**src/rtl/sub_pkg.sv**
```systemverilog
// Shared types for the bit-serial subtractor: FSM state encoding and
// the full-subtractor mux truth tables. No ports (package).
package sub_pkg;

   typedef enum logic [1:0] {
      IDLE = 2'd0,
      RUN  = 2'd1,
      DONE = 2'd2
   } state_t;

   // What each leg of a cell mux carries.
   typedef enum logic [1:0] {
      LEG_BIN,
      LEG_NBIN,
      LEG_ZERO,
      LEG_ONE
   } leg_t;

   // Mux tables indexed by the select {a,b}: 00, 01, 10, 11.
   localparam leg_t D_LEG [4] = '{LEG_BIN, LEG_NBIN, LEG_NBIN, LEG_BIN};
   localparam leg_t BO_LEG [4] = '{LEG_BIN, LEG_ONE, LEG_ZERO, LEG_BIN};

   function automatic logic leg_val(input leg_t leg, input logic bin);
      logic v;
      v = bin;
      case (leg)
         LEG_BIN:  v = bin;
         LEG_NBIN: v = ~bin;
         LEG_ZERO: v = 1'b0;
         LEG_ONE:  v = 1'b1;
         default:  v = bin;
      endcase
      return v;
   endfunction

endpackage

```
**src/rtl/fs_mux_cell.sv**
```systemverilog
// Full-subtractor cell built from two 4:1 muxes selected by {a,b}.
// Ports: a, b, bin (borrow in) -> d (difference), bout (borrow out).
module fs_mux_cell
   import sub_pkg::*;
(
   input  logic a,
   input  logic b,
   input  logic bin,
   output logic d,
   output logic bout
);

   logic [1:0] sel;

   assign sel  = {a, b};
   assign d    = leg_val(D_LEG[sel], bin);
   assign bout = leg_val(BO_LEG[sel], bin);

endmodule

```
**src/rtl/serial_subtractor.sv**
```systemverilog
// Bit-serial a - b, LSB first, one bit per clock, with a done pulse.
// Ports: clk, rst (sync, active-high), start, a, b -> busy, done,
//        diff (a - b mod 2^WIDTH), borrow_out (1 iff a < b).
module serial_subtractor
   import sub_pkg::*;
#(
   parameter  int WIDTH = 8,
   localparam int CNT_W = $clog2(WIDTH + 1)
) (
   input  logic             clk,
   input  logic             rst,
   input  logic             start,
   input  logic [WIDTH-1:0] a,
   input  logic [WIDTH-1:0] b,
   output logic             busy,
   output logic             done,
   output logic [WIDTH-1:0] diff,
   output logic             borrow_out
);

   state_t           state;
   state_t           state_nx;
   logic [WIDTH-1:0] sa;
   logic [WIDTH-1:0] sb;
   logic [WIDTH-1:0] sr;
   logic             bff;
   logic [CNT_W-1:0] cnt;
   logic             d;
   logic             bo;
   logic             last;

   fs_mux_cell u_cell (
      .a    (sa[0]),
      .b    (sb[0]),
      .bin  (bff),
      .d    (d),
      .bout (bo)
   );

   assign last = (cnt == CNT_W'(WIDTH - 1));

   always_comb begin
      state_nx = state;
      unique case (state)
         IDLE:    if (start) state_nx = RUN;
         RUN:     if (last) state_nx = DONE;
         DONE:    state_nx = IDLE;
         default: state_nx = IDLE;
      endcase
   end

   always_ff @(posedge clk) begin
      if (rst) begin
         state      <= IDLE;
         sa         <= '0;
         sb         <= '0;
         sr         <= '0;
         bff        <= 1'b0;
         cnt        <= '0;
         diff       <= '0;
         borrow_out <= 1'b0;
      end else begin
         state <= state_nx;
         if (state == IDLE && start) begin
            sa  <= a;
            sb  <= b;
            bff <= 1'b0;
            cnt <= '0;
         end else if (state == RUN) begin
            sr  <= {d, sr[WIDTH-1:1]};
            sa  <= sa >> 1;
            sb  <= sb >> 1;
            bff <= bo;
            cnt <= cnt + CNT_W'(1);
            // Results move only here, so they never glitch mid-RUN.
            if (last) begin
               diff       <= {d, sr[WIDTH-1:1]};
               borrow_out <= bo;
            end
         end
      end
   end

   assign busy = (state != IDLE);
   assign done = (state == DONE);

endmodule
```
**config.mk**
```make
export PLATFORM = asap7
export DESIGN_NAME = serial_subtractor
export DESIGN_NICKNAME = d
export VERILOG_FILES = /design/src/rtl/sub_pkg.sv /design/src/rtl/fs_mux_cell.sv /design/src/rtl/serial_subtractor.sv
export SDC_FILE = /design/constraint.sdc
export NUM_CORES = 1
export LEC_CHECK = 0
export ABC_CLOCK_PERIOD_IN_PS = 210
export BUFFER_PORTS_ARGS = -buffer_cell BUFx2_ASAP7_75t_R
export CAP_MARGIN = 10
export CORE_ASPECT_RATIO = 1.75
export CORE_MARGIN = 1
export CORE_UTILIZATION = 40
export CORNER = BC
export CTS_CLUSTER_SIZE = 40
export DETAILED_ROUTE_END_ITERATION = 16
export PLACE_DENSITY = 0.7
export SETUP_SLACK_MARGIN = 15.0
export SYNTH_ARGS = -nofsm -noshare
export SYNTH_HDL_FRONTEND = slang
export SYNTH_SLANG_ARGS = --single-unit
```
**constraint.sdc**
```tcl
# times in ps, capacitances in fF
create_clock -name clk -period 210 [get_ports clk]
set_clock_uncertainty 20 [all_clocks]
set_input_delay 42 -clock clk [delete_from_list [all_inputs] [get_ports clk]]
set_output_delay 42 -clock clk [all_outputs]
set_load 2 [all_outputs]
```
==> results of run 1 <==
==> cell type report <==
cell class                      count  area [µm²]  area share, %
Timing Repair Buffer               40        3.06           10.1
Clock buffer                        7       0.714           2.36
Multi-Input combinational cell    108        11.3           37.4
Sequential cell                    39        11.4           37.7
Inverter                           34        1.55           5.11
Tap cell                           76        2.22           7.33
==> stage by stage <==
step,setup WS [ps],area [µm²]
2_1_floorplan,37.2,25.0
3_3_place_gp,20.4,28.7
3_5_place_dp,18.3,28.7
4_1_cts,16.3,30.1
5_1_grt,13.2,30.2
6_report,18.9,30.2
==> power by group through the flow <==
stage	registers, µW	clock network (µW)	logic, µW
2_1_floorplan	318	0	64.0
3_3_place_gp	319	0	74.6
3_5_place_dp	319	0	74.7
4_1_cts	308	170	79.4
5_1_grt	309	177	84.0
6_report	308	167	79.7
==> cell usage after synthesis <==
| cell | count | area share (%) |
|---|---|---|
| BUFx2 | 8 | 2.3 |
| FAx1 | 1 | 0.82 |
| OR4x1 | 1 | 0.41 |
| AND3x1 | 4 | 1.4 |
| OA211x2 | 16 | 7.5 |
| AOI21x1 | 2 | 0.93 |
| INVx3 | 1 | 0.29 |
| NOR2x1 | 18 | 6.3 |
| OR3x1 | 2 | 0.70 |
| AND2x4 | 1 | 0.58 |
| AO32x1 | 15 | 7.0 |
| INVx1 | 33 | 5.8 |
| NAND2x1 | 20 | 7.0 |
| BUFx6f | 1 | 0.58 |
| OR2x2 | 1 | 0.35 |
| NOR2x2 | 1 | 0.58 |
| OA21x2 | 17 | 6.9 |
| AND2x2 | 5 | 1.7 |
| OAI21x1 | 1 | 0.47 |
| BUFx3 | 2 | 0.70 |
| DFFHQNx1 | 39 | 45 |
| BUFx4f | 1 | 0.47 |
| AND5x2 | 1 | 1.2 |
| XNOR2x2 | 1 | 0.64 |
==> cell usage in the layout (no fill, tap or decap), types with 2 or more instances in the layout <==
| cell type | synthesis | layout |
|---|---|---|
| DFFHQNx1 | 39 | 37 |
| BUFx2 | 8 | 35 |
| INVx1 | 33 | 31 |
| NAND2x1 | 20 | 20 |
| NOR2x1 | 18 | 18 |
| OA21x2 | 17 | 17 |
| OA211x2 | 16 | 16 |
| AO32x1 | 15 | 15 |
| BUFx3 | 2 | 10 |
| AND2x2 | 5 | 4 |
| AND3x1 | 4 | 4 |
| INVx2 | 0 | 2 |
| AND2x4 | 1 | 2 |
| OR3x1 | 2 | 2 |
| AOI21x1 | 2 | 2 |
| DFFHQNx2 | 0 | 2 |
==> critical path, delay by kind of cell, from the launching register on <==
kind,cells,cell delay [ps]
buf+inv,2,22
simple gates,1,15
flops,1,52
==> repair_timing <==
item,in CTS,in global routing
hold endpoints to repair,3,0
gates cloned,0,1
setup buffers,4,0
gates resized for setup,4,3
pin swaps,1,1
setup endpoints to repair,2,3
hold buffers,3,0
==> routing by layer <==
layer	share of wire [%]	vias to the layer above
M1	-	710
M3	53	63
M5	5.6	0
M7	0	-
M4	4.7	23
M6	0	0
M2	36	910
==> worst max path at each step <==
stage,from,end,slack [ps],cells after the start
CTS,state[1]$_SDFFE_PP0P_,busy,16,3
finish,state[1]$_SDFFE_PP0P_,done,19,3
floorplan,cnt[0]$_SDFFE_PP0P_,diff[7]$_SDFFE_PP0P_,37,5
global route,state[1]$_SDFFE_PP0P_,done,13,3
detailed placement,cnt[0]$_SDFFE_PP0P_,diff[7]$_SDFFE_PP0P_,18,4
global placement,cnt[0]$_SDFFE_PP0P_,diff[7]$_SDFFE_PP0P_,20,4
==> sequential cells by signal, indices dropped and copies added (netlist names) <==
name        count
bff             1
borrow_out      1
cnt             4
diff            8
sa              8
sb              8
sr              7
state           2
==> kinds of logic (layout without fill, tap and decap cells) <==
logic type | count (synthesis) | in the layout | synth area share (%)
buffers and inverters | 46 | 81 | 10.1
xor gates and xnor gates | 1 | 1 | 0.641
AOI/OAI and AO/OA | 51 | 51 | 22.8
DFF | 39 | 39 | 45.4
adders and majority gates | 1 | 1 | 0.815
and+or+nand+nor | 54 | 55 | 20.2
==> reports/results.ini, run 1 <==
[run_status]
outcome=finished, final reports clean

[power]
p_leak_uw=0.0182
p_int_uw=412
power.switching_uw=143
p_sw_share_pct=25.8
power_frac_comb_pct=14.4
ir_worst_vdd_uv=3980
seqPwrFrac_pct=55.5
powerDensity_nw_per_um2=18400
power.total_uw=555
clkPwrFrac_pct=30.2

[worst_hold_path]
hold_class=primary input to register
worstHoldStart=rst
holdPathStages=3
hold_end=sb[7]$_SDFFE_PP0P_

[grt]
m3_usage_pct=12.0
grtUsagem2_pct=10.5
grt-busiest-layer=M3
grt_max_degree=26
grt_pass1_vias=1639
track_usage_pct=5.55
grt_use_m4_pct=1.79
grt_overflow=0
grt_pass1_wl_um=706

[timing]
rsz0062_at_grt=true
whs_ps=6.17
slew-limit-headroom_pct=77.5
fmax_ghz=5.23
setup_viol=0
worstMarginPinSlew_ps=72.1
period_minus_slack_ps=191
finalHoldViolCount=0
fin_setup_tns_ps=0
slew_viol_final=0
finalCritPeriodShare_pct=91.0

[synthesis]
seq_area_frac_synth_pct=45.4
syn_area_um2=25.0
syn_area_per_cell_um2=0.130
synth-seq-cells=39
ys_warn_count=1
syn_nets=212
synth.distinct_cells=24
synth_cells=192

[drt]
dr.pass1.iters=2
wl_m4_um=21
wirelength_m2_um=162
vias=1706
via_per_inst=5.61
ant_nets=0
drt-wirelength-per-cell_um=1.46
postRouteWirelength_um=445
dr.first_iter.drc_count=40
drc=0
m3WireLength_um=235

[critical_path]
cp_max_fo=4
path_class=register to primary output
slowest_delay_ps=52
timing.rr.start=state[0]$_SDFFE_PP0P_
reg2reg_depth=4
cp-start-kind=register
crit_chain=INVx2, AND2x2, BUFx3
r2r_slack_ps=20
critical_path_arrival_ps=129
critPathSlowestCell=DFFHQNx2
endpoint_kind=primary output
worstPathRequired_ps=148
rr_endpoint=borrow_out$_SDFFE_PP0P_

[finish]
finalNonFillerCells=304
finalCoreUtilization_pct=49.6
fillers=342
area_growth_pct=20.8
drive_gt1_share_pct=41.7
nNetsFinal=248
num_antenna_cells=0

[clock_network]
cts-root-buf=BUFx2
htreeDepth=2
clkLatencyLatePin_ps=39
cts_buffer_depth=2
cts.clk_slew.worst_paths_ps=25
cts_tree=built
cts_made_buffers=5
clock-sinks=39

[floorplan]
io_pins=30
die_w_um=7.98
rows=38
start_util_pct=41.1
fp.dieArea_um2=99.5
die_y_um=12.5
coreArea_um2=60.9

[placed_design]
hpwl_um=292
dp.cells=289
io_buffer_count=29
gp_congestion=0.494

[flow_run]
max_cap_violations=0

Note: power is estimated with default switching activity, not from simulation.
==> inputs of run 2 (changes only) <==
--- a/config.mk
+++ b/config.mk
@@ -17,2 +17,3 @@
 export PLACE_DENSITY = 0.7
+export RECOVER_POWER = 100
 export SETUP_SLACK_MARGIN = 15.0
==> constraint.sdc (replaced) <==
# times in ps, capacitances in fF
create_clock -name clk -period 210 [get_ports clk]
set_clock_uncertainty 20 [all_clocks]
set_input_delay 10.5 -clock clk [delete_from_list [all_inputs] [get_ports clk]]
set_output_delay 10.5 -clock clk [all_outputs]
set_load 2 [all_outputs]
==> run 2 against run 1 <==
Highest routed layer unchanged. Sequential power about the same. Flip-flop and latch count unchanged. Largest power group unchanged. Global-route usage up 0.36 points. Register-to-register slack worse by 7 ps. Critical path type is now register to register. Fmax down 2.7%.
==> reports/results.ini, run 2 (same netlist as run 1, synthesis figures left out) <==
[critical_path]
slowest_delay_ps=54  ; +2 ps
critPathSlowestCell=AND5x1
critical_path_arrival_ps=207  ; +78 ps
path_class=register to register
worstPathRequired_ps=221  ; +73 ps
cp-start-kind=register
crit_chain=INVx1, AND5x1, AND2x2, OA21x2
cp_max_fo=10  ; +6
endpoint_kind=register
reg2reg_depth=4  ; unchanged

[finish]
top_regs=diff (8), sa (8), sb (8)
finish.instance_area_um2=33.1  ; +9.4%
area_growth_pct=32.1
drive_gt1_share_pct=49.1  ; +7.4 points
num_antenna_cells=0  ; unchanged
fillers=328  ; -4.1%
final_cell_mix=BUFx2, DFFHQNx1, INVx1
nNetsFinal=292  ; +18%
mostFrequentLayoutCell=BUFx2

[clock_network]
cts-root-buf=BUFx2
cts_tree=built
htreeDepth=2  ; unchanged
clkLatencyLatePin_ps=39  ; about the same
cts_buffer_depth=2  ; unchanged
cts_made_buffers=5  ; unchanged
cts.clk_slew.worst_paths_ps=27  ; +3 ps
clock-sinks=39  ; unchanged

[power]
ir_worst_vdd_uv=3780  ; -4.9%
power.switching_uw=150  ; +4.7%
seqPwrFrac_pct=53.2  ; -2.3 points
clkPwrFrac_pct=29.8  ; -0.4 points
p_leak_uw=0.0195  ; +7.2%
p_sw_share_pct=25.9  ; +0.10 points
p_int_uw=429  ; +4.1%
power_frac_comb_pct=17.0  ; +2.6 points
powerDensity_nw_per_um2=17500  ; -4.7%

[floorplan]
start_util_pct=41.1  ; unchanged
rows=38  ; unchanged
fp.dieArea_um2=99.5  ; unchanged
io_pins=30  ; unchanged
die_y_um=12.5  ; unchanged
coreArea_um2=60.9  ; unchanged
die_w_um=7.98  ; unchanged

[grt]
grt_pass1_vias=1848  ; +13%
grt_max_degree=26  ; unchanged
grt_pass1_wl_um=762  ; +7.9%
grt_overflow=0  ; unchanged
track_usage_pct=5.91  ; +0.36 points

[worst_hold_path]
hold_class=primary input to register
holdPathStages=5  ; +2

[drt]
dr.pass1.iters=3  ; +1
via_per_inst=5.37  ; -4.3%
ant_nets=0  ; unchanged
vias=1875  ; +9.9%
postRouteWirelength_um=465  ; +4.5%
drc=0  ; unchanged
drt-wirelength-per-cell_um=1.33  ; -9.0%
dr.first_iter.drc_count=61  ; +53%

[placed_design]
gp_congestion=0.485  ; -1.8%
place_area_um2=28.4  ; -0.91%
hpwl_um=279  ; -4.4%
io_buffer_count=29  ; unchanged

[timing]
fmax_ghz=5.09  ; -2.7%
slew-limit-headroom_pct=71.6  ; -5.8 points
fin_setup_tns_ps=0  ; unchanged
slew_viol_final=0  ; unchanged
worstMarginPinSlew_ps=90.7  ; +18.6 ps
setup_viol=0  ; unchanged
period_minus_slack_ps=196  ; +5.29 ps
finalCritPeriodShare_pct=93.5  ; +2.5 points
finalHoldViolCount=0  ; unchanged
rsz0062_at_grt=false

[flow_run]
max_cap_violations=0  ; unchanged

[run_status]
outcome=finished, final reports clean

## run 2: per-stage QoR
step / hold slack (ps) / cells / util [%] / total power [µW] / worst slack, ps
5_1_grt: 3.64 / 349 / 54.3 / 595 / 8.27
3_5_place_dp: 6.13 / 286 / 46.7 / 393 / 19.2
2_1_floorplan: -4.38 / 192 / - / 382 / 37.2
6_report: 5.70 / 349 / 54.3 / 579 / 13.6
4_1_cts: 4.17 / 348 / 54.4 / 580 / 19.4
3_3_place_gp: 6.19 / 286 / 46.7 / 393 / 20.5
## run 2: final cells by class
cell class / count / area, µm² / share of cell area [%]
Clock buffer: 7 / 0.714 / 2.16
Clock inverter: 1 / 0.0729 / 0.220
Inverter: 34 / 1.49 / 4.50
Multi-Input combinational cell: 108 / 11.1 / 33.5
Sequential cell: 39 / 11.4 / 34.4
Tap cell: 76 / 2.22 / 6.70
Timing Repair Buffer: 84 / 6.14 / 18.6
## run 2: routing by layer
layer	track usage [%]	vias up	wire, µm
M6	0	0	0
M4	1.34	26	23
M1	-	799	-
M3	13.5	83	253
M2	11.0	967	168
M7	0	-	0
M5	2.83	0	20
## run 2: final timing paths
kind	to	slack, ps	from
max	diff[7]$_SDFFE_PP0P_	14	state[0]$_SDFFE_PP0P_
min	sb[2]$_SDFFE_PP0P_	6	b[2]
max reg2reg	diff[7]$_SDFFE_PP0P_	14	state[0]$_SDFFE_PP0P_
min reg2reg	cnt[2]$_SDFFE_PP0P_	29	cnt[2]$_SDFFE_PP0P_
## run 2: power by group through the flow
stage | sequential, µW | combinational, µW | clock (µW)
2_1_floorplan | 318 | 64.0 | 0
3_3_place_gp | 319 | 73.4 | 0
3_5_place_dp | 319 | 73.4 | 0
4_1_cts | 308 | 98.1 | 174
5_1_grt | 309 | 103 | 183
6_report | 308 | 98.3 | 172
## run 2: worst max-delay path, delay by kind of cell (launching register included)
kind	cells	cell delay, ps
DFF	1	49
and+or+nand+nor	2	78
AOI/OAI and AO/OA	1	15
buffers and inverters	1	23
## run 2: timing repair
| action | 4_1_cts | 5_1_grt |
|---|---|---|
| endpoints found under the hold margin | 22 | 0 |
| hold buffers | 54 | 0 |
| setup buffers | 0 | 0 |
| endpoints found under the setup margin | 0 | 2 |
| resized for setup | 0 | 1 |
==> inputs of run 3 (changes only) <==
REMOVE_ABC_BUFFERS = 1   (was not set)
==> run 3 against run 2 <==
Fmax grew 0.29%. Critical path depth grew 1. Largest power group unchanged. Global-route usage shrank 0.062 points. Design area grew 0.62%.
==> reports/results.ini, run 3 (same netlist as run 1, synthesis figures left out) <==
[clock_network]
htreeDepth=2  ; unchanged
cts_made_buffers=5  ; unchanged
cts-root-buf=BUFx2
post-cts-setup-buffers=0  ; unchanged
clkLatencyLatePin_ps=39  ; about the same
clock-sinks=39  ; unchanged
cts.clk_slew.worst_paths_ps=27  ; about the same
cts_tree=built
cts_buffer_depth=2  ; unchanged

[power]
seqPwrFrac_pct=49.7  ; -3.5 points
power_frac_comb_pct=15.8  ; -1.2 points
clkPwrFrac_pct=34.5  ; +4.7 points
power.switching_uw=152  ; +1.6%
p_sw_share_pct=24.5  ; -1.4 points
power.total_uw=620  ; +7.2%
p_leak_uw=0.0196  ; +0.66%
p_int_uw=468  ; +9.2%
powerDensity_nw_per_um2=18600  ; +6.6%
ir_worst_vdd_uv=4970  ; +31%

[timing]
layout_setup_ws_ps=14.1  ; +0.563 ps
slew-limit-headroom_pct=76.3  ; +4.6 points
slew_viol_final=0  ; unchanged
setup_viol=0  ; unchanged
finalHoldViolCount=0  ; unchanged
fin_setup_tns_ps=0  ; unchanged
period_minus_slack_ps=196  ; -0.563 ps
worstMarginPinSlew_ps=75.9  ; -14.9 ps
finalCritPeriodShare_pct=93.3  ; -0.27 points
fmax_ghz=5.11  ; +0.29%
rsz0062_at_grt=false

[critical_path]
critical_path_arrival_ps=208  ; about the same
cp_max_fo=25  ; +15
endpoint_kind=register
cp_top_family=flip-flops
crit_buf_inv=2  ; +1
crit_chain=INVx3, AND2x2, AO32x1, BUFx2, OA21x2
critPathSlowestCell=DFFHQNx1
path_class=register to register
cp-start-kind=register
slowest_delay_ps=52  ; -2 ps
worstPathRequired_ps=222  ; +2 ps

[placed_design]
hpwl_um=278  ; -0.29%
io_buffer_count=29  ; unchanged
gp_congestion=0.515  ; +6.1%
post-place-ws_ps=20.6  ; +1.47 ps

[run_status]
outcome=finished, final reports clean

[grt]
track_usage_pct=5.85  ; -0.062 points
grt_overflow=0  ; unchanged
grt_max_degree=26  ; unchanged
grt_pass1_vias=1872  ; +1.3%
grt_pass1_wl_um=752  ; -1.3%

[drt]
drt-wirelength-per-cell_um=1.26  ; -5.7%
dr.first_iter.drc_count=47  ; -23%
vias=1843  ; -1.7%
via_per_inst=5.31  ; -1.1%
dr.pass1.iters=3  ; unchanged
ant_nets=0  ; unchanged
postRouteWirelength_um=436  ; -6.2%
drc=0  ; unchanged

[worst_hold_path]
hold_class=primary input to register

[finish]
num_antenna_cells=0  ; unchanged
top_regs=diff (8), sa (8), sb (8)
final_cell_mix=BUFx2, DFFHQNx1, INVx1
fillers=333  ; +1.5%
drive_gt1_share_pct=49.8  ; +0.73 points
nNetsFinal=290  ; -0.68%
mostFrequentLayoutCell=BUFx2
area_growth_pct=32.9

[floorplan]
die_y_um=12.5  ; unchanged
die_w_um=7.98  ; unchanged
coreArea_um2=60.9  ; unchanged
io_pins=30  ; unchanged
rows=38  ; unchanged
start_util_pct=41.1  ; unchanged
fp.dieArea_um2=99.5  ; unchanged

[flow_run]
max_cap_violations=0  ; unchanged

[run 3: layout make-up]
class | count | area, µm² | share of cell area, %
sequential | 39 | 11.4 | 34.2
multi-input combinational | 107 | 11.1 | 33.3
timing repair buffer | 83 | 6.07 | 18.2
tap | 76 | 2.22 | 6.66
inverter | 34 | 1.52 | 4.56
clock buffer | 8 | 1.04 | 3.11
[run 3: final timing paths]
kind,start,to,slack [ps],cells after the start
worst max-delay path,state[0]$_SDFFE_PP0P_,sb[1]$_SDFFE_PP0P_,14,5
worst min-delay path,a[7],sa[7]$_SDFFE_PP0P_,1,6
worst max register to register,state[0]$_SDFFE_PP0P_,sb[1]$_SDFFE_PP0P_,14,5
worst min register to register,cnt[2]$_SDFFE_PP0P_,cnt[2]$_SDFFE_PP0P_,29,2
[run 3: what timing repair did]
| item | CTS | global route |
|---|---|---|
| gates resized for setup | 0 | 1 |
| setup endpoints to repair | 0 | 1 |
| endpoints found under the hold margin | 22 | 1 |
| hold buffers | 52 | 1 |
[run 3: power groups by stage]
stage / logic [µW] / clock network [µW] / registers [µW]
after detailed placement: 73.9 / 0 / 319
after floorplan: 57.1 / 0 / 318
after global placement: 73.7 / 0 / 319
after CTS: 97.6 / 216 / 308
after global routing: 103 / 223 / 309
final: 98.0 / 214 / 308
[run 3: stage by stage]
stage | utilization (%) | std cells | hold WS [ps] | cell area (µm²)
after floorplan | - | 180 | -14.8 | 24.0
after global placement | 46.7 | 286 | 6.45 | 28.4
after detailed placement | 46.7 | 286 | 6.55 | 28.4
after CTS | 54.6 | 346 | 0.172 | 33.3
after global routing | 54.6 | 347 | 0.255 | 33.3
final | 54.6 | 347 | 1.17 | 33.3
[run 3: per-layer routing]
metal  vias to the layer above  global-route usage, %  wire [µm]
M4                          20                   2.36         32
M1                         791                      -          -
M2                         954                   10.6        163
M7                           -                      0          0
M6                           0                      0          0
M5                           0                   1.96         12
M3                          78                   13.4        227
[run 3: worst min-delay path, cell delays in order]
cell and delay [ps]:
BUFx2 10, BUFx2 12, BUFx2 12, NAND2x1 9, AOI21x1 7, BUFx2 13
